**src/rtl/cdb_arbiter_pkg.sv**
```systemverilog
// Shared types and default sizing for the CDB arbiter slice.
// EX_IC_PACKET is the execute-to-issue/complete result payload used across the execute stage.
package cdb_arbiter_pkg;

    localparam int unsigned CDB_N_FU       = 4;
    localparam int unsigned CDB_FIFO_DEPTH = 2;

    localparam int unsigned ROB_IDX_W = 5;
    localparam int unsigned PRN_W     = 6;
    localparam int unsigned XLEN      = 32;

    typedef struct packed {
        logic                 valid;
        logic [ROB_IDX_W-1:0] rob_idx;
        logic [PRN_W-1:0]     dest_prn;
        logic [XLEN-1:0]      result;
        logic                 take_branch;
    } EX_IC_PACKET;

    // (base + ofs) mod n, for ofs < n and base < n
    function automatic int unsigned rr_wrap(input int unsigned base,
                                            input int unsigned ofs,
                                            input int unsigned n);
        int unsigned s;
        s = base + ofs;
        return (s >= n) ? (s - n) : s;
    endfunction

endpackage

```
**src/rtl/cdb_fu_fifo.sv**
```systemverilog
// Per-functional-unit result FIFO; flush empties it in one cycle.
module cdb_fu_fifo
    import cdb_arbiter_pkg::*;
#(
    parameter int unsigned DEPTH = CDB_FIFO_DEPTH
) (
    input  logic        clock,
    input  logic        reset,
    input  logic        flush,
    input  logic        push,
    input  EX_IC_PACKET push_data,
    input  logic        pop,
    output EX_IC_PACKET head,
    output logic        empty,
    output logic        full
);

    localparam int unsigned PTR_W = (DEPTH > 1) ? $clog2(DEPTH) : 1;
    localparam int unsigned CNT_W = $clog2(DEPTH) + 1;

    EX_IC_PACKET      mem [DEPTH];
    logic [PTR_W-1:0] rd_ptr;
    logic [PTR_W-1:0] wr_ptr;
    logic [CNT_W-1:0] count;
    logic             do_push;
    logic             do_pop;

    function automatic logic [PTR_W-1:0] ptr_inc(input logic [PTR_W-1:0] p);
        return (p == PTR_W'(DEPTH - 1)) ? '0 : p + 1'b1;
    endfunction

    assign empty   = (count == '0);
    assign full    = (count == CNT_W'(DEPTH));
    assign do_push = reset && !flush && push && !full;
    assign do_pop  = reset && !flush && pop && !empty;
    assign head    = mem[rd_ptr];

    always_ff @(posedge clock) begin
        if (do_push) begin
            mem[wr_ptr] <= push_data;
        end
    end

    // Simultaneous push and pop leave the occupancy unchanged
    always_ff @(posedge clock) begin
        if (!reset || flush) begin
            rd_ptr <= '0;
            wr_ptr <= '0;
            count  <= '0;
        end else begin
            if (do_push) wr_ptr <= ptr_inc(wr_ptr);
            if (do_pop)  rd_ptr <= ptr_inc(rd_ptr);
            case ({do_push, do_pop})
                2'b10:   count <= count + 1'b1;
                2'b01:   count <= count - 1'b1;
                default: count <= count;
            endcase
        end
    end

endmodule

```
**src/rtl/cdb_arbiter.sv**
```systemverilog
// Round-robin arbiter merging per-FU result FIFOs onto the single CDB register ex_ic_reg.
// Optional macro CDB_ARB_BYPASS_EN lets an empty channel's live offer win directly (1-edge latency).
module cdb_arbiter
    import cdb_arbiter_pkg::*;
#(
    parameter int unsigned N_FU  = CDB_N_FU,
    parameter int unsigned DEPTH = CDB_FIFO_DEPTH
) (
    input  logic                     clock,
    input  logic                     reset,
    input  logic                     squash,
    input  EX_IC_PACKET [N_FU-1:0]   fu_packet,
    output logic [N_FU-1:0]          fu_ready,
    output EX_IC_PACKET              ex_ic_reg,
    output logic [$clog2(N_FU)-1:0]  grant_idx
);

    localparam int unsigned IDX_W = $clog2(N_FU);

    EX_IC_PACKET [N_FU-1:0] head;
    logic [N_FU-1:0]        empty;
    logic [N_FU-1:0]        full;
    logic [N_FU-1:0]        push;
    logic [N_FU-1:0]        pop;
    logic [N_FU-1:0]        cand;

    logic [IDX_W-1:0]       rr_ptr;
    logic [IDX_W-1:0]       rr_nxt;
    logic [IDX_W-1:0]       win_idx;
    logic [IDX_W-1:0]       grant_nxt;
    logic                   found;
    EX_IC_PACKET            pkt_nxt;

    for (genvar g = 0; g < N_FU; g++) begin : g_fifo
        cdb_fu_fifo #(
            .DEPTH(DEPTH)
        ) u_fifo (
            .clock     (clock),
            .reset     (reset),
            .flush     (squash),
            .push      (push[g]),
            .push_data (fu_packet[g]),
            .pop       (pop[g]),
            .head      (head[g]),
            .empty     (empty[g]),
            .full      (full[g])
        );
    end

    // Ready depends only on registered occupancy
    assign fu_ready = ~full;

    always_comb begin
        cand = '0;
        for (int i = 0; i < N_FU; i++) begin
`ifdef CDB_ARB_BYPASS_EN
            cand[i] = !empty[i] || fu_packet[i].valid;
`else
            cand[i] = !empty[i];
`endif
        end
    end

    // First candidate at or after rr_ptr, wrapping
    always_comb begin : scan
        logic [IDX_W-1:0] idx;
        found   = 1'b0;
        win_idx = '0;
        idx     = '0;
        for (int unsigned k = 0; k < N_FU; k++) begin
            idx = IDX_W'(rr_wrap(32'(rr_ptr), k, N_FU));
            if (!found && cand[idx]) begin
                found   = 1'b1;
                win_idx = idx;
            end
        end
    end

    always_comb begin
        rr_nxt        = rr_ptr;
        grant_nxt     = grant_idx;
        pkt_nxt       = ex_ic_reg;
        pkt_nxt.valid = 1'b0;
        push          = '0;
        pop           = '0;
        if (squash) begin
            rr_nxt = '0;
        end else begin
            for (int i = 0; i < N_FU; i++) begin
                push[i] = fu_packet[i].valid && fu_ready[i];
            end
            if (found) begin
                rr_nxt    = (win_idx == IDX_W'(N_FU - 1)) ? '0 : win_idx + 1'b1;
                grant_nxt = win_idx;
`ifdef CDB_ARB_BYPASS_EN
                if (empty[win_idx]) begin
                    pkt_nxt         = fu_packet[win_idx];
                    push[win_idx]   = 1'b0;
                end else begin
                    pkt_nxt         = head[win_idx];
                    pop[win_idx]    = 1'b1;
                end
`else
                pkt_nxt      = head[win_idx];
                pop[win_idx] = 1'b1;
`endif
                pkt_nxt.valid = 1'b1;
            end
        end
    end

    always_ff @(posedge clock) begin
        if (!reset) begin
            rr_ptr    <= '0;
            ex_ic_reg <= '0;
            grant_idx <= '0;
        end else begin
            rr_ptr    <= rr_nxt;
            ex_ic_reg <= pkt_nxt;
            grant_idx <= grant_nxt;
        end
    end

endmodule

```
**config.mk**
```make
export PLATFORM = ihp-sg13g2
export DESIGN_NAME = cdb_arbiter
export DESIGN_NICKNAME = d
export VERILOG_FILES = /design/src/rtl/cdb_arbiter_pkg.sv /design/src/rtl/cdb_fu_fifo.sv /design/src/rtl/cdb_arbiter.sv
export SDC_FILE = /design/constraint.sdc
export NUM_CORES = 1
export LEC_CHECK = 0
export BUFFER_PORTS_ARGS = -buffer_cell sg13g2_buf_2
export CORE_ASPECT_RATIO = 0.5
export CORE_UTILIZATION = 50
export CTS_BUF_LIST = sg13g2_buf_4 sg13g2_buf_8
export DETAILED_ROUTE_END_ITERATION = 16
export HOLD_SLACK_MARGIN = 0.15
export PLACE_DENSITY = 0.75
export SLEW_MARGIN = 20
export SYNTH_ARGS = -nofsm -noshare
export SYNTH_HDL_FRONTEND = slang
export SYNTH_SLANG_ARGS = --single-unit
```
**constraint.sdc**
```tcl
create_clock -name clock -period 1.21 [get_ports clock]
set_input_delay 0.242 -clock clock [delete_from_list [all_inputs] [get_ports clock]]
set_output_delay 0.242 -clock clock [all_outputs]
set_load 0.005 [all_outputs]
```
# Yosys cells after proc, flatten, opt, wreduce, memory -nomap -nowiden
# Memories as Yosys holds them, arrays and structs flattened. A register that Yosys moved wholly into a read port is not among the register bits.
# Cells that the tools add are included.
# op_classes
add_sub_neg	24
n_lt_le_gt_ge	10
eq_ne	13
mux	57
bitwise_logic	3
n_reduce_logical	49
# ops
operator	n
binary-select mux 45 bit (select 2 bit)	1
two-way mux 45 bit	1
two-way mux 44 bit	1
two-way mux 1 bit	33
logical AND 1 bit	25
== test 2 bit (second input constant)	9
two-way mux 2 bit	9
one-hot mux 2 bit (2 select lines)	4
subtractor 2 x 1 -> 2 bit (second input constant)	8
less-than comparator 2 x 3 -> 1 bit (second input constant)	5
zero test 1 bit	13
two-way mux 4 bit	3
adder 2 x 1 -> 2 bit (second input constant)	5
greater-or-equal comparator 3 bit (second input constant)	3
adder 1 bit (second input constant)	8
binary-select mux 1 bit (select 2 bit)	4
== test 2 x 1 -> 1 bit (second input constant)	4
zero test 2 bit	4
nonzero test 2 bit	4
adder 2 x 2 -> 3 bit (second input constant)	2
NOT 4 bit	1
adder 2 x 1 -> 3 bit (second input constant)	1
greater-or-equal comparator 2 x 3 -> 1 bit (second input constant)	1
demux 1 bit (select 2 bit)	1
5 further kinds	6
# totals
register_bits	65
ram_bits	360
input_bits	183
output_inout_bits	51
wordCells	179
n_memories	4
# memory_table
name	words	width	read_ports	rd_ports_with_merged_regs	wr	line_no	source
g_fifo[0].u_fifo.mem	2	45	1	1	1	cdb_fu_fifo.sv:21	EX_IC_PACKET mem [DEPTH];
g_fifo[1].u_fifo.mem	2	45	1	1	1	cdb_fu_fifo.sv:21	
g_fifo[2].u_fifo.mem	2	45	1	1	1	cdb_fu_fifo.sv:21	
g_fifo[3].u_fifo.mem	2	45	1	1	1	cdb_fu_fifo.sv:21	

# Longest topological paths before layout
# logic_depth
word_depth	24
mapped_depth	10
depth_no_buf	6

# Cells and area by module
# Synthesis repeated with hierarchy kept, for this count alone.
# hier_totals
hier_cells	1642
area_unflattened_um2	38815.4
# by_module_without_submodules
mod	n_inst	cells_per_inst	area_per_inst_um2	seq_area_each_um2
cdb_fu_fifo (g_fifo[0].u_fifo ...)	3	272	7847.3	4653.9
cdb_fu_fifo (g_fifo[3].u_fifo)	1	272	7841.8	4653.9
cdb_arbiter	1	554	7431.7	2400.5

# Worst setup path after synthesis
# Ideal clock, no wire load.
# synth_path
path_kind	reg-to-reg
from	reg g_fifo[2].u_fifo.count[1]
to	reg ex_ic_reg[26] in the netlist's numbering
setup_ns	0.121
arrival_ns	1.171
required_time_ns	1.089
path_slack_ns	-0.082
stages_incl_launch_ff	11
path_buffers	4
period_less_slack_ns	1.292
path_cell_list	dfrbpq_1 buf_8 or2_1 buf_4 and3_1 o21ai_1 buf_4 buf_4 mux2_1 a221oi_1 nor2_1
# synth_between
elab_chain_cells	16
elab_cells_between_ends	27
classes_between	18 x mux; 9 x reduce/logical
# synth_lines
item	line_no	source
start, declared	cdb_fu_fifo.sv:24	logic [CNT_W-1:0] count;
start signal, assigned	cdb_fu_fifo.sv:54	2'b10: count <= count + 1'b1;
start signal, assigned	cdb_fu_fifo.sv:55	2'b01: count <= count - 1'b1;
start signal, assigned	cdb_fu_fifo.sv:56	default: count <= count;
zero test 2 bit *	cdb_fu_fifo.sv:32	assign empty = (count == '0);
zero test 1 bit *	cdb_arbiter.sv:59	cand[i] = !empty[i];
binary-select mux 1 bit (select 2 bit)	cdb_arbiter.sv:72	if (!found && cand[idx]) begin
two-way mux 1 bit (not written as such)	cdb_arbiter.sv:72	
two-way mux 1 bit	cdb_arbiter.sv:72	
zero test 1 bit	cdb_arbiter.sv:72	
logical AND 1 bit	cdb_arbiter.sv:72	
two-way mux 1 bit	cdb_arbiter.sv:72	
zero test 1 bit	cdb_arbiter.sv:72	
logical AND 1 bit	cdb_arbiter.sv:72	
two-way mux 1 bit	cdb_arbiter.sv:72	
zero test 1 bit	cdb_arbiter.sv:72	
logical AND 1 bit	cdb_arbiter.sv:72	
two-way mux 2 bit	cdb_arbiter.sv:72	
binary-select mux 45 bit (select 2 bit)	cdb_arbiter.sv:104	pkt_nxt = head[win_idx];
two-way mux 44 bit (not written as such)	cdb_arbiter.sv:104	
end signal, assigned	cdb_arbiter.sv:119	ex_ic_reg <= pkt_nxt;
end, declared	cdb_arbiter.sv:14	output EX_IC_PACKET ex_ic_reg,
# Mark *: on every way between the ends. The rest lies on a longest branch, timed or not. The select of a mux whose other input is x is not followed.
# A chain may end at the register's enable or synchronous reset.

# Worst setup path after layout
# layout_path
from	reg g_fifo[2].u_fifo.count[1]
to	reg ex_ic_reg[19] in the netlist's numbering
# The elaborated chain is that of the path after synthesis.

==> results.md <==
- The area of all placed cells without fillers is 0.0488 mm^2.
- The part of the cycle the worst path needs is 1.21.
- The type of element capturing the critical path is a register.
- After detailed routing, the number of remaining DRC violations is 0.
- Measured in cells, the most critical reg-to-reg path has a length of 8.
- The most common cell in the synthesized netlist is sg13g2_mux2_1.
- The placement-stage cell area is 0.0425 mm^2.
- The signal on the critical path passes through buf_2, o21ai_1, a21o_1, and3_2, buf_8, buf_8, a221oi_1, a21oi_2.
- In this run the tightest slew margin relative to its limit is 0.848.
- The final reports fail on setup timing.
- The arrival time of data at the critical path endpoint is 1.66 ns.
- The end point of the worst hold path is g_fifo[1].u_fifo.count[1]$_SDFFE_PP0P_.
- Across the VDD grid, the largest voltage drop is ~0.015 V.
- In this run the critical register-to-register path is launched from g_fifo[2].u_fifo.count[1]$_SDFFE_PP0P_.
- The worst register-to-register path ends at ex_ic_reg[19]$_SDFFE_PN0P_.
- After filler insertion, the fill cell instance count of the layout stands at 2,855.
- The number of vias per cell is 5.47.
- In this run the deepest clock path goes through 3 buffers.
- The worst register-to-register path has a setup slack of -0.25 ns.
- After clock tree synthesis, the clock-pin slew on the worst setup and hold paths is 0.04 ns.
- sg13g2_dfrbpq_1 takes more of the synthesized area than any other cell.
- The largest individual stage delay along the critical path comes from the cell sg13g2_a221oi_1.
- The number of top-level pins is 234.
- The number of routed nets with antenna violations is 0.
- For this run, the detailed router's first-pass iteration total came to 5.
- The die extent in y is 223 um.
- Of the cells placed in the final design, the portion with a size suffix greater than 1 is 0.223.
- The number of H-tree branching levels is 3.
- The register area share after synthesis is 0.585.
- The analysis attributes to cell leakage a power of between 1.5 and 2 uW.
- The worst hold slack is 0.191 ns.
- The slew at the pin with the worst max-slew slack is 0.381 ns.
- The class of the most critical setup path is reg2reg.
- Setup repair after global routing could not meet its margin everywhere.
- The area of the core is 0.0694 mm^2.
- After detailed routing, the average wire length per cell comes to 31.0 um.
- For this run, the post-layout net count is 2,745.
- The cell type with the highest occurrence count on the critical path is sg13g2_buf_8.
- The latest clock arrival within the worst-skew pair is 0.33 ns.
- For this design the ratio of total power to cell area is 791 mW/mm^2.
- The maximum single-stage delay on the critical path is 0.33 ns.
- The wire length of the first global-routing pass is between 100,000 and 150,000 um.
- The portion of synthesized cell area occupied by the leading cell type is 0.585.
- The half-perimeter wire length after placement is 59,900 um.
- In the synthesized netlist, the number of instances is between 1,000 and 1,500.
- The iteration-0 DRC count of the detailed router is 737.
- The pin count of the biggest net entering global routing is 9.
- The number of antenna violations at the first check in global routing is 0.
- The number of flip-flops in the largest register is 352.
- The data required time of the critical path is 1.40 ns.
- The TritonCTS clock tree is built.
- The total die area is 0.0914 mm^2.
- The type of origin of the critical path is a register.
- After detailed routing, the wire length on Metal2 is 40,900 um.
- The setup slack after layout is -0.252 ns.
- The count of buffers added on input and output ports is 233.
- The distinct cell type count of the synthesized netlist is 30.
- The final count of hold timing violations is 0.
- The number of slew-limit violations in the final report is 0.
- In this run the horizontal extent of the chip is 410 um.
- By count the netlist is led by sg13g2_mux2_1 (520), sg13g2_dfrbpq_1 (421), sg13g2_a21oi_1 (87), sg13g2_o21ai_1 (76), sg13g2_buf_2 (60).
- The number of clock sinks seen by CTS is about 420.
- Wire segments on Metal4 add up to around 2400 um in the final route.
- The final non-filler cell total is 2,564.
- The tap cell instance count is 0.
- The number of placement rows is 49.
- The setup total negative slack is -9.93 ns.
- The max-fanout violation count is 0.
- The tree is rooted in a sg13g2_buf_8.
- In the post-synthesis netlist, the biggest area contributors are sg13g2_dfrbpq_1 (59%), sg13g2_mux2_1 (27%), sg13g2_a21oi_1 (2.2%).
- Detailed routing inserted a total of 14,000 vias.
- The number of global-route vias before repair is 15,300.
- The uppermost layer routed is Metal5.
- The worst hold path passes through 4 cells.
- In this run, synthesis produced a sequential element count of 421.
- The final setup skew is about 0.013 ns.
- For this configuration, the core starts out at a cell density of 0.508.
- The signed area change from the synthesized netlist to the final layout is 38.4%.
- The top achievable clock speed is 684 MHz.
- For the finished layout, the period the worst path requires is 1.46 ns.
- The number of warnings printed during yosys synthesis is 1.
- The total grt overflow is 0.
- Counting the buffers created by CTS gives 62.
- Setup violations remaining at the end of the flow were counted as 65.
- For this block, the routed nets add up to 79,400 um of wire.
- Across the run, the number of max-cap violations was 0.
- Among all flip-flop cells after synthesis, the most frequent one is sg13g2_dfrbpq_1.
- The flow ran to the end, but the final reports show violations.
- The total track usage is 0.110.
- The cell area that synthesis handed to floorplanning was 0.0352 mm^2.
- In this run the most critical hold path is launched from fu_packet[89].
- The worst min-delay path category is in2reg.
- The total inserted antenna cells is 0.
- The routed length on Metal3 is 36,100 um.
- The largest fanout of any net on the critical path is 8.
- The number of placed instances with taps included is 2,269.
- After synthesis, the mean cell area works out to roughly 24 um^2.
- At the end of routability-driven placement, the weighted congestion stood at 0.479.
-- worst max-delay path by stage --
stage                     cells after the start                               endpoint                              startpoint  slack [ns]
after global routing                          9                               register  g_fifo[2].u_fifo.count[1]$_SDFFE_PP0P_       -0.34
final                                         8             ex_ic_reg[19]$_SDFFE_PN0P_  g_fifo[2].u_fifo.count[1]$_SDFFE_PP0P_       -0.25
after floorplan                              10             ex_ic_reg[26]$_SDFFE_PN0P_  g_fifo[2].u_fifo.count[1]$_SDFFE_PP0P_       -0.04
after CTS                                     9                               register  g_fifo[2].u_fifo.count[0]$_SDFFE_PP0P_       -0.15
after global placement                        7  g_fifo[1].u_fifo.mem[0][36]$_DFFE_PP_                                  squash       -0.19
after detailed placement                     10              ex_ic_reg[7]$_SDFFE_PN0P_                  rr_ptr[1]$_SDFFE_PP0P_       -0.40
-- through the flow --
| step | setup WS, ns | utilization | power, uW |
|---|---|---|---|
| finish | -0.252 | 0.702 | 38600 |
| global route | -0.343 | 0.702 | 39900 |
| CTS | -0.146 | 0.692 | 38200 |
| detailed placement | -0.401 | 0.612 | 30100 |
| global placement | -0.186 | 0.612 | 29900 |
| floorplan | -0.0368 | - | 27400 |
-- cells in the final DEF (no fill, tap or decap), types with 35 or more instances in the layout --
cell / instances
sg13g2_tiehi: 421
sg13g2_nor2b_1: 35
sg13g2_buf_2: 290
sg13g2_a21oi_1: 64
sg13g2_dfrbpq_1: 412
sg13g2_buf_8: 151
sg13g2_buf_1: 140
sg13g2_o21ai_1: 76
sg13g2_a221oi_1: 52
sg13g2_dlygate4sd3_1: 176
sg13g2_mux2_1: 520
-- report_power, final --
group          total [uW]  internal (uW)  switching (uW)
Combinational        7440           4210            3230
Clock                7450           4010            3440
Sequential          23700          22600            1060
Total               38600          30800            7730
-- final cells by class --
type | instances | area [um^2] | share of cell area
Clock buffer | 66 | 1560 | 0.0319
Multi-Input combinational cell | 911 | 13600 | 0.278
Tie cell | 421 | 3060 | 0.0627
Inverter | 6 | 45.4 | 0.000930
Sequential cell | 421 | 20600 | 0.423
Timing Repair Buffer | 739 | 9900 | 0.203
-- routing by layer --
layer	vias to the layer above	track usage
Metal1	7415	-
Metal2	6299	0.261
Metal3	309	0.186
Metal4	9	0.00242
Metal5	-	0
-- worst max-delay path: cells and delay by family (launching register included) --
kind	cells	cell delay, ns
buf+inv	3	0.32
simple gates	1	0.12
compound gates	4	0.70
flops	1	0.19
-- cells by family (layout without fill, tap and decap cells) --
kind of cell | Yosys count | count (layout) | share of synthesized area
buffers and inverters | 133 | 811 | 0.0384
flip-flops | 421 | 421 | 0.585
AO/OA/AOI/OAI | 218 | 218 | 0.0645
AND/OR/NAND/NOR | 160 | 160 | 0.0386
multiplexers | 520 | 520 | 0.268
other | 1 | 421 | 0.000206
XOR/XNOR | 13 | 13 | 0.00535
-- timing repair --
action / in CTS / in global routing
resized for setup: 125 / 83
endpoints found under the hold margin: 352 / 0
setup endpoints to repair: 298 / 357
pin swaps: 52 / 44
setup buffers: 35 / 29
hold buffers: 176 / 0
No activity file was read; power rests on OpenSTA's default activity.
